[config.mk]
export PLATFORM = asap7
export DESIGN_NAME = uart_serial_path
export DESIGN_NICKNAME = d
export VERILOG_FILES = /design/src/rtl/uart_serial_path.sv
export SDC_FILE = /design/constraint.sdc
export NUM_CORES = 1
export LEC_CHECK = 0
export ABC_AREA = 1
export CORE_MARGIN = 2
export CORE_UTILIZATION = 60
export CORNER = TC
export DETAILED_ROUTE_END_ITERATION = 12
export DONT_BUFFER_PORTS = 1
export HOLD_SLACK_MARGIN = 3.0
export PLACE_DENSITY = 0.78
export SETUP_SLACK_MARGIN = 50.0
export SLEW_MARGIN = 25
export SYNTH_ARGS = -nofsm -noshare
export SYNTH_HDL_FRONTEND = slang
export SYNTH_SLANG_ARGS = --single-unit
export TNS_END_PERCENT = 5
[constraint.sdc]
# times in ps, capacitances in fF
create_clock -name clk -period 269 [get_ports clk]
set_input_delay 13.45 -clock clk [delete_from_list [all_inputs] [get_ports clk]]
set_output_delay 13.45 -clock clk [all_outputs]
set_load 0.5 [all_outputs]
[src/rtl/uart_serial_path.sv]
// One-bit-per-clock UART transmit and receive paths sharing a parity select.
// Define UART_STOP_CHECK_EN to flag a stop bit sampled as 0 as a framing error.
module uart_serial_path #(
    parameter int WIDTH_SIZE = 8
) (
    input  logic                  clk,
    input  logic                  reset,
    input  logic                  valid,
    input  logic                  err,
    input  logic [WIDTH_SIZE-1:0] input_tx,
    input  logic                  PF,
    output logic                  Tx,
    output logic                  ready,
    input  logic                  Rx,
    output logic                  rx_valid,
    output logic                  rx_err,
    output logic [WIDTH_SIZE-1:0] rx_data
);

    localparam int CNT_W = $clog2(WIDTH_SIZE + 1);
    localparam logic [CNT_W-1:0] LAST_BIT = CNT_W'(WIDTH_SIZE - 1);

    localparam logic [2:0] TX_IDLE   = 3'd0;
    localparam logic [2:0] TX_START  = 3'd1;
    localparam logic [2:0] TX_DATA   = 3'd2;
    localparam logic [2:0] TX_PARITY = 3'd3;
    localparam logic [2:0] TX_STOP   = 3'd4;

    localparam logic [1:0] RX_IDLE   = 2'd0;
    localparam logic [1:0] RX_DATA   = 2'd1;
    localparam logic [1:0] RX_PARITY = 2'd2;
    localparam logic [1:0] RX_STOP   = 2'd3;

    function automatic logic parity_bit(input logic [WIDTH_SIZE-1:0] data, input logic odd);
        return (^data) ^ odd;
    endfunction

    logic [2:0]            tx_state_q, tx_state_d;
    logic [CNT_W-1:0]      tx_cnt_q, tx_cnt_d;
    logic [WIDTH_SIZE-1:0] tx_shift_q, tx_shift_d;
    logic                  tx_par_q, tx_par_d;

    // Parity (with optional inversion) is resolved at acceptance so later input changes cannot leak in.
    always_comb begin
        tx_state_d = tx_state_q;
        tx_cnt_d   = tx_cnt_q;
        tx_shift_d = tx_shift_q;
        tx_par_d   = tx_par_q;
        case (tx_state_q)
            TX_IDLE: begin
                if (valid) begin
                    tx_state_d = TX_START;
                    tx_shift_d = input_tx;
                    tx_par_d   = parity_bit(input_tx, PF) ^ err;
                end
            end
            TX_START: begin
                tx_state_d = TX_DATA;
                tx_cnt_d   = '0;
            end
            TX_DATA: begin
                tx_shift_d = tx_shift_q >> 1;
                tx_cnt_d   = tx_cnt_q + CNT_W'(1);
                if (tx_cnt_q == LAST_BIT) tx_state_d = TX_PARITY;
            end
            TX_PARITY: tx_state_d = TX_STOP;
            default:   tx_state_d = TX_IDLE;
        endcase
    end

    always_comb begin
        case (tx_state_q)
            TX_START:  Tx = 1'b0;
            TX_DATA:   Tx = tx_shift_q[0];
            TX_PARITY: Tx = tx_par_q;
            default:   Tx = 1'b1;
        endcase
    end

    assign ready = (tx_state_q == TX_IDLE);

    always_ff @(posedge clk) begin
        if (!reset) begin
            tx_state_q <= TX_IDLE;
            tx_cnt_q   <= '0;
        end else begin
            tx_state_q <= tx_state_d;
            tx_cnt_q   <= tx_cnt_d;
        end
    end

    always_ff @(posedge clk) begin
        tx_shift_q <= tx_shift_d;
        tx_par_q   <= tx_par_d;
    end

    logic [1:0]            rx_state_q, rx_state_d;
    logic [CNT_W-1:0]      rx_cnt_q, rx_cnt_d;
    logic [WIDTH_SIZE-1:0] rx_shift_q, rx_shift_d;
    logic [WIDTH_SIZE:0]   rx_shift_in;
    logic                  rx_pf_q, rx_pf_d;
    logic                  rx_parbit_q, rx_parbit_d;
    logic                  rx_valid_q, rx_err_q;
    logic [WIDTH_SIZE-1:0] rx_data_q;
    logic                  stop_bad;

`ifdef UART_STOP_CHECK_EN
    assign stop_bad = ~Rx;
`else
    assign stop_bad = 1'b0;
`endif

    // New bits enter at the MSB so the first (LSB) bit ends up in bit 0.
    assign rx_shift_in = {Rx, rx_shift_q};

    always_comb begin
        rx_state_d  = rx_state_q;
        rx_cnt_d    = rx_cnt_q;
        rx_shift_d  = rx_shift_q;
        rx_pf_d     = rx_pf_q;
        rx_parbit_d = rx_parbit_q;
        case (rx_state_q)
            RX_IDLE: begin
                if (!Rx) begin
                    rx_state_d = RX_DATA;
                    rx_cnt_d   = '0;
                    rx_pf_d    = PF;
                end
            end
            RX_DATA: begin
                rx_shift_d = rx_shift_in[WIDTH_SIZE:1];
                rx_cnt_d   = rx_cnt_q + CNT_W'(1);
                if (rx_cnt_q == LAST_BIT) rx_state_d = RX_PARITY;
            end
            RX_PARITY: begin
                rx_parbit_d = Rx;
                rx_state_d  = RX_STOP;
            end
            default: rx_state_d = RX_IDLE;
        endcase
    end

    always_ff @(posedge clk) begin
        if (!reset) begin
            rx_state_q <= RX_IDLE;
            rx_cnt_q   <= '0;
            rx_valid_q <= 1'b0;
            rx_err_q   <= 1'b0;
            rx_data_q  <= '0;
        end else begin
            rx_state_q <= rx_state_d;
            rx_cnt_q   <= rx_cnt_d;
            rx_valid_q <= (rx_state_q == RX_STOP);
            if (rx_state_q == RX_STOP) begin
                rx_data_q <= rx_shift_q;
                rx_err_q  <= (parity_bit(rx_shift_q, rx_pf_q) ^ rx_parbit_q) | stop_bad;
            end
        end
    end

    always_ff @(posedge clk) begin
        rx_shift_q  <= rx_shift_d;
        rx_pf_q     <= rx_pf_d;
        rx_parbit_q <= rx_parbit_d;
    end

    assign rx_valid = rx_valid_q;
    assign rx_err   = rx_err_q;
    assign rx_data  = rx_data_q;

endmodule

==> metrics.txt, run 1 <==
outcome=complete, no violations; port buffer count=0; Ys Warns=1; first-pass GRT wire length=829 microns; PD cells=15,650 nW/um^2; initial DRC count=42; per-cell routed wire length=~1.5 microns; clock slew at reported path FFs=roughly 42 ps; minimum clock period=218.0 ps; ys async rst share=0; Num CTS Buffers=5; Comb pwr share=0.303; Area growth, synth to finish=16.22%; final setup vio count=0; H-tree depth=2; worst slew pin tran=around 64 ps; worst hold path class=in -> reg; critical-path maximum fanout=8; Die X=roughly 11 microns; Peak VDD IR=between 0.003 and 0.004 V; Top FF cell, synth=DFFHQNx1; P_sw=0.0001771 W; First-pass DRT Iterations=4; Syn Nets=250; dominant cell type by area after synthesis=DFFHQNx1; Final Cycle Share=0.8105; n_diodes=0; CTS sink cnt=42; Max Clock Freq=approximately 4.6 GHz; Area contributors post-synth=DFFHQNx1, NOR2x1, AO21x1; # fillers=around 260; Die Height=between 10 and 15 microns; GRT Total Usage=0.05015; Seq pwr share=0.452; maximum number of pins on one net before global-route repair=17; gpl congestion=around 0.55; average cell area after synthesis=0.1325 sq um; Setup Skew=between 5 and 6 ps; DRT Wirelength=482 microns; leakage power=between 20 and 30 nW; Seq/Total Area, Yosys=0.3916; vias in the first global route=1,886; DR top layer=M5; CTS tree=built; Starting Density=0.6250; switch share=0.3114; core area=~50 sq um; Slew HR=0.7998; worst hold margin=between 4 and 5 ps; Detail Route M4 WL=between 40 and 50 microns; # IOs=26; critical path class=reg -> reg; Syn Std Cell Area=31.27 sq um; final setup TNS=0 ps; DP HPWL=between 300 and 400 microns; Slew Viols, Final=0; Startpoint Class=register; Clock Latency Late Sink=approximately 56 ps; nets@finish=roughly 300; final hold vios=0; Int Pwr=roughly 0.00039 W; Final Total Pwr=between 0.0005 and 0.0006 W; RSZ-0062 raised after global routing=yes; via total after detailed routing=between 1,500 and 2,000; layout cell share with drive strength beyond 1=0.3357; Max-Cap Viols=0; CTS max path bufs=2; # DRC=0; vias per cell=roughly 6.0; Total Die Area=125.9 sq um; CP Data Arrival Time=approximately 280 ps; Seq cells post-synth=42; list of most frequent post-synthesis cells=DFFHQNx1, INVx1, NOR2x1; DRT antenna net count=0; row count=26; Synth top area share=0.3916; Cells after Synth=roughly 240; root buf cell=BUFx2; GR Overflow Total=0; WL M3=~210 microns; post-synth cell types=31; nature of the critical path endpoint=register; clock share of power=0.245; post-route M2 wirelength=slightly below 200 microns; WP data required=roughly 330 ps
## final timing paths
check	cells after the start	endpoint	slack, ps	start
max	6	tx_shift_q[2]$_DFFE_PP_	51	tx_state_q[2]$_SDFFE_PN0P_
min	5	tx_par_q$_DFFE_PP_	4	input_tx[6]
max reg2reg	6	tx_shift_q[2]$_DFFE_PP_	51	tx_state_q[2]$_SDFFE_PN0P_
min reg2reg	2	tx_shift_q[7]$_SDFFCE_PP0P_	62	tx_shift_q[7]$_SDFFCE_PP0P_
## placed cells by master, fill, tap and decap left out
cell type / synthesis / routed
NOR2x2: 5 / 5
OA211x2: 4 / 4
OR3x1: 5 / 5
AO22x1: 8 / 8
NOR3x1: 1 / 1
OAI21x1: 9 / 9
BUFx24: 0 / 1
AND3x1: 4 / 4
NAND2x2: 1 / 1
BUFx10: 0 / 1
AO32x1: 1 / 1
BUFx6f: 1 / 2
AO21x2: 3 / 4
NAND3x1: 1 / 1
AND5x2: 1 / 1
DFFHQNx2: 0 / 2
AOI21x1: 4 / 4
INVx2: 2 / 4
XOR2x2: 8 / 8
OA21x2: 4 / 4
OR4x1: 1 / 1
BUFx3: 1 / 5
AOI221x1: 2 / 2
INVx1: 42 / 40
BUFx2: 2 / 40
NOR2x1: 24 / 24
AO21x1: 21 / 20
DFFHQNx1: 42 / 40
XNOR2x2: 5 / 5
XOR2x1: 1 / 1
INVx5: 0 / 1
AOI211x1: 7 / 7
NAND2x1: 18 / 18
AND2x2: 6 / 6
## power groups by stage
stage / combinational [W] / sequential [W] / clock, W
after CTS: 0.000170 / 0.000257 / 0.000140
after global routing: 0.000182 / 0.000259 / 0.000146
after detailed placement: 0.000154 / 0.000266 / 0
after global placement: 0.000153 / 0.000266 / 0
after floorplan: 0.000154 / 0.000263 / 0
final: 0.000173 / 0.000257 / 0.000139
## repair_timing
| action | in CTS | in global routing |
|---|---|---|
| endpoints found under the hold margin | 35 | 1 |
| setup buffers | 3 | 2 |
| endpoints found under the setup margin | 11 | 12 |
| hold buffers | 34 | 1 |
| pin swaps | 1 | 3 |
| resized for setup | 3 | 2 |
## layout make-up
cell class,instances,area (sq um),share of cell area
well taps,52,1.516,0.04172
flip-flops and latches,42,12.28,0.3377
repair buffers,42,3.281,0.09025
clock inverters,1,0.1021,0.002808
inverters,44,1.983,0.05455
multi-input cells,144,16.18,0.4452
clock buffers,7,1.006,0.02768
## logic make-up after synthesis
family                    after synthesis  synth area share
and+or+nand+nor                        67            0.2103
xor gates and xnor gates               14           0.07226
DFF                                    42            0.3916
AOI/OAI and AO/OA                      63            0.2345
buffers and inverters                  50           0.09138
## worst max-delay path, stage by stage, from the launching register on
cell	delay, ps
DFFHQNx2	82
NAND2x2	29
NOR2x2	27
BUFx6f	30
NOR2x1	13
AOI211x1	12
AO21x1	25
## metrics by stage
| stage | setup WS (ps) | std cells | area (sq um) | util |
|---|---|---|---|---|
| global placement | 38.11 | 284 | 32.12 | 0.6419 |
| detailed placement | 36.63 | 284 | 32.12 | 0.6419 |
| CTS | 46.29 | 329 | 36.07 | 0.7209 |
| finish | 50.97 | 332 | 36.35 | 0.7264 |
| floorplan | 48.90 | 236 | 31.27 | - |
| global route | 43.10 | 332 | 36.35 | 0.7264 |
## sequential cells by signal, summed over array words and instances, names as in the netlist
register and count:
tx_cnt_q 4, tx_shift_q 8, rx_cnt_q 4, rx_data 8, tx_par_q 1, rx_parbit_q 1
rx_pf_q 1, tx_state_q 3, rx_shift_q 8, rx_state_q 2, rx_err 1, rx_valid 1
## per-layer routing
layer | vias to the layer above | GRT usage
M2 | 1046 | 0.1104
M7 | - | 0
M1 | 847 | -
M5 | 0 | 0.02111
M6 | 0 | 0
M4 | 20 | 0.02630
M3 | 76 | 0.08881
(Power assumes the default switching activity.)
==> inputs of run 2 (changes only) <==
- ABC_AREA: 1 -> 0
- CORE_UTILIZATION: 60 -> 56
- PLACE_DENSITY: 0.78 -> 0.77
- clock period: 269 -> 180 ps (I/O delays scaled with it)
==> run 2 against run 1 <==
Net effect: the flow now finishes with violations (negative hold slack, negative setup slack); synthesized area fell by 6.5%; register-to-register slack got worse by 88 ps; highest routed layer unchanged; clock-buffer cell count did not move; largest power group unchanged; sequential share of layout area fell by 0.34 points; die area rose by 0.12%; core utilization rose by 0.55 points; design area rose by 0.76%.
==> metrics.txt, run 2 <==
initial DRC count=about 50; critical path class=reg -> reg; Die X=11.23 microns; maximum number of pins on one net before global-route repair=17; DRT Wirelength=517 microns; Max Clock Freq=about 4.6 GHz; worst hold margin=-54.43 ps; Synth top area share=0.4187; n_diodes=0; via total after detailed routing=around 2,000; most frequent cells in the layout=DFFHQNx1, BUFx2, BUFx3; Int Pwr=approximately 0.00057 W; Clock Latency Late Sink=between 50 and 60 ps; GR Overflow Total=0; first-pass GRT wire length=about 870 microns; post-synth cell types=26; H-tree depth=2; r2r setup slk=-37 ps; Area contributors post-synth=DFFHQNx1, XNOR2x2, AOI21x1; worst hold path class=in -> reg; worst slew pin tran=75.41 ps; vias per cell=roughly 6; Cell Chain, Critical Path=XNOR2x2 -> XNOR2x1 -> XNOR2x2 -> XNOR2x1 -> OA211x2; critical path's slowest cell=DFFHQNx1; dpl cell area=roughly 32 sq um; R2R cell count=5; most common cell after layout, fill and taps aside=DFFHQNx1; Ys Warns=1; Top FF cell, synth=DFFHQNx1; GRT Total Usage=0.05280; # IOs=26; leakage power=34.01 nW; clock share of power=0.266; switch share=0.2736; Seq/Total Area, Yosys=0.4187; Seq pwr share=0.445; Setup Skew=slightly below 6 ps; DP HPWL=about 380 microns; Peak VDD IR=0.005798 V; Total Die Area=~130 sq um; count leader, synth=DFFHQNx1; post-route M2 wirelength=177 microns; critical-path maximum fanout=2; Final Total Pwr=between 0.0007 and 0.0008 W; core area=around 50 sq um; final hold vios=19; P_sw=between 0.0002 and 0.00025 W; per-cell routed wire length=1.606 microns; list of most frequent post-synthesis cells=DFFHQNx1, INVx1, NAND2x1; Setup crit end=rx_err$_SDFFE_PN0P_; worst r2r src=rx_shift_q[5]$_DFFE_PP_; WP data required=approximately 220 ps; Final Cycle Share=1.205; nature of the critical path endpoint=register; vias in the first global route=between 1,500 and 2,000; Slew HR=0.7644; Area growth, synth to finish=25.23%; CP Data Arrival Time=approximately 260 ps; failing checks=negative hold slack, negative setup slack; Num CTS Buffers=5; First-pass DRT Iterations=2; CTS sink cnt=42; Max-Cap Viols=0; Crit path max-delay family=XOR/XNOR gates; CTS max path bufs=2; Syn Std Cell Area=between 20 and 30 sq um; Seq cells post-synth=42; Startpoint Class=register; final worst setup slack=-36.89 ps; average cell area after synthesis=approximately 0.14 sq um; layout cell share with drive strength beyond 1=0.4741; final setup TNS=-527.8 ps; CP max stage delay=about 64 ps; row count=26; Slew Viols, Final=0; final setup vio count=31; minimum clock period=approximately 220 ps; ys async rst share=0; Layout Utilization=0.7319; PD cells=21,310 nW/um^2; Levels on crit path=5; CP Buf/Inv Count=0; Die Height=between 10 and 15 microns; RSZ-0062 raised after global routing=yes; nets@finish=around 280; Syn Nets=around 220; dominant cell type by area after synthesis=DFFHQNx1; design area=36.63 sq um; Critical R2R Capture=rx_err$_SDFFE_PN0P_; port buffer count=0; Setup crit start=rx_shift_q[5]$_DFFE_PP_; # DRC=0; CTS tree=built; gpl congestion=0.5638; Starting Density=0.5845; root buf cell=BUFx2; WL M3=272 microns; Detail Route M4 WL=43 microns; outcome=finished, violations left; Setup WS pre-CTS=-32.56 ps; Cells after Synth=between 200 and 250; clock slew at reported path FFs=roughly 41 ps; DRT antenna net count=0; Comb pwr share=0.289
## run 2: cells by family after synthesis
| group | after synthesis | synth area share |
|---|---|---|
| AO/OA/AOI/OAI | 60 | 0.2368 |
| XOR/XNOR | 20 | 0.1112 |
| buffers and inverters | 31 | 0.07428 |
| flip-flops | 42 | 0.4187 |
| AND/OR/NAND/NOR | 50 | 0.1590 |
## run 2: layout make-up
cell class	instances	area (sq um)
clock inverter	1	0.1021
tap	52	1.516
inverter	22	1.035
fill	221	13.41
multi-input combinational	130	15.06
sequential	42	12.25
timing repair buffer	68	5.657
clock buffer	7	1.006
## run 2: how the worst min path moves through the flow
stage | slack (ps) | cells after the start | to | startpoint
global route | -58 | 1 | rx_cnt_q[3]$_SDFFE_PN0P_ | reset
CTS | -55 | 1 | rx_state_q[1]$_SDFFE_PN0P_ | reset
finish | -54 | 1 | rx_cnt_q[3]$_SDFFE_PN0P_ | reset
global placement | 12 | 1 | rx_cnt_q[2]$_SDFFE_PN0P_ | reset
floorplan | 17 | 1 | rx_parbit_q$_DFFE_PP_ | Rx
detailed placement | 13 | 1 | rx_cnt_q[2]$_SDFFE_PN0P_ | reset
## run 2: stage by stage
step           hold WS, ps  cells
6_report            -54.43    322
5_1_grt             -58.35    322
4_1_cts             -54.89    321
3_5_place_dp         12.79    278
3_3_place_gp         12.29    278
2_1_floorplan        17.20    203
## run 2: power groups by stage
| stage | sequential (W) | combinational (W) | clock, W |
|---|---|---|---|
| 3_3_place_gp | 0.000360 | 0.000201 | 0 |
| 4_1_cts | 0.000348 | 0.000225 | 0.000208 |
| 5_1_grt | 0.000350 | 0.000235 | 0.000217 |
| 2_1_floorplan | 0.000368 | 0.000161 | 0 |
| 6_report | 0.000348 | 0.000226 | 0.000207 |
| 3_5_place_dp | 0.000361 | 0.000204 | 0 |
## run 2: timing repair
item | 4_1_cts | 5_1_grt
endpoints found under the hold margin | 35 | 20
hold buffers | 31 | 1
endpoints found under the setup margin | 54 | 54
pin swaps | 16 | 11
gates resized for setup | 6 | 4
setup buffers | 4 | 0
cloned | 0 | 0
## run 2: per-layer routing
layer  vias to the layer above  share of wire  GRT usage
M7                           -              0          0
M6                           0              0          0
M2                        1070           0.34    0.09651
M1                         809              -          -
M4                          20          0.083    0.02470
M5                           0          0.044    0.01616
M3                          63           0.53     0.1173
==> inputs of run 3 (changes only) <==
- GPL_TIMING_DRIVEN: not set -> 0
- SKIP_CTS_REPAIR_TIMING: not set -> 1
==> run 3 against run 2 <==
Net effect: the flow finishes with violations (negative setup slack); global-route usage is 0.65 points lower; clock skew fell by 0.21 ps; routed wire length down 2.9%; setup slack got worse by 25 ps; flip-flop and latch count unchanged; clock power about the same; sequential share of layout area increased by 1.2 points; first-iteration DRC count shrank 7.8%; largest power group unchanged.
==> metrics.txt, run 3 (synthesis results as in run 2) <==
Die X=11.23 microns; worst hold margin=6.359 ps; Slew HR=0.7141; CTS max path bufs=2; row count=26; PD cells=roughly 21,000 nW/um^2; worst hold path class=in -> reg; Slew Viols, Final=0; First-pass DRT Iterations=3; leakage power=approximately 32 nW; Layout Utilization=0.7095; DP HPWL=roughly 350 microns; GR Overflow Total=0; n_diodes=0; Setup Skew=~5.7 ps; first-pass GRT wire length=about 750 microns; layout cell share with drive strength beyond 1=0.4466; nets@finish=between 200 and 300; Die Height=11.23 microns; Cell Chain, Critical Path=NAND2x2 -> OR2x6 -> BUFx12f -> BUFx12f -> NAND2x2 -> OA211x2 -> AOI21x1; critical-path maximum fanout=10; design area=between 30 and 40 sq um; most common cell after layout, fill and taps aside=BUFx2; port buffer count=0; root buf cell=BUFx2; Clock Latency Late Sink=about 57 ps; Max-Cap Viols=0; H-tree depth=2; GRT Total Usage=0.04628; Total Die Area=~130 sq um; DRT Wirelength=between 500 and 600 microns; most frequent cells in the layout=BUFx2, DFFHQNx1, INVx1; critical path's slowest cell=DFFHQNx2; via total after detailed routing=between 1,500 and 2,000; Starting Density=0.5845; Area growth, synth to finish=21.39%; CP Buf/Inv Count=2; CP Data Arrival Time=roughly 280 ps; worst slew pin tran=about 90 ps; Peak VDD IR=between 0.004 and 0.005 V; DRT antenna net count=0; # DRC=0; # IOs=26; failing checks=negative setup slack; Crit path max-delay family=flip-flops; RSZ-0062 raised after global routing=yes; CP max stage delay=about 80 ps; vias in the first global route=between 1,500 and 2,000; Final Cycle Share=1.346; dpl cell area=30.78 sq um; CTS tree=built; critical path class=reg -> reg; final hold vios=0; vias per cell=between 6 and 7; final worst setup slack=-62.19 ps; outcome=finished, violations left; WP data required=222 ps; final setup TNS=-870.6 ps; minimum clock period=~240 ps; maximum number of pins on one net before global-route repair=15; initial DRC count=47; gpl congestion=~0.55; final setup vio count=30; CTS sink cnt=42; Startpoint Class=register; Num CTS Buffers=5; per-cell routed wire length=between 1.5 and 2 microns; Max Clock Freq=roughly 4.1 GHz; nature of the critical path endpoint=register; core area=around 50 sq um; clock slew at reported path FFs=41 ps
## run 3: metal layers
metal | track usage | routed length, microns | up-vias
M1 | - | - | 776
M2 | 0.08381 | 178 | 980
M3 | 0.09396 | 254 | 80
M4 | 0.03047 | 46 | 18
M5 | 0.01781 | 23 | 0
M6 | 0 | 0 | 0
M7 | 0 | 0 | -
## run 3: final cells by class
class,count,area (sq um)
buffer,9,1.356
clock buffer,7,1.006
clock inverter,1,0.1021
fill,244,14.54
inverter,22,0.9914
multi-input combinational,130,15.06
sequential,42,12.29
tap,52,1.516
timing repair buffer,42,3.178
## run 3: worst paths after layout
| kind | to | start | cells after the start | slack (ps) |
|---|---|---|---|---|
| hold reg to reg | tx_shift_q[6]$_DFFE_PP_ | tx_shift_q[6]$_DFFE_PP_ | 1 | 51 |
| hold / removal | tx_shift_q[4]$_DFFE_PP_ | input_tx[4] | 5 | 6 |
| setup reg to reg | tx_shift_q[5]$_DFFE_PP_ | tx_state_q[0]$_SDFFE_PN0P_ | 7 | -62 |
| setup / recovery | tx_shift_q[5]$_DFFE_PP_ | tx_state_q[0]$_SDFFE_PN0P_ | 7 | -62 |
## run 3: worst min-delay path: stages
cell	delay, ps
BUFx2	15
BUFx2	18
NAND2x1	10
OA211x2	23
AOI21x1	8
## run 3: metrics by stage
step	power, W	cells	setup WS (ps)
floorplan	0.0005294	203	-54.99
global placement	0.0005415	255	-62.51
detailed placement	0.0005443	255	-64.64
CTS	0.0007414	263	-68.90
global route	0.0007820	305	-68.25
finish	0.0007606	305	-62.19
## run 3: where the power goes
part	switching (W)	internal, W	leakage (nW)	total (W)
Combinational	0.0000764	0.000117	21.1	0.000193
Sequential	0.0000353	0.000325	9.51	0.000360
Clock	0.0000972	0.000110	1.49	0.000207
Total	0.000209	0.000552	32.1	0.000761
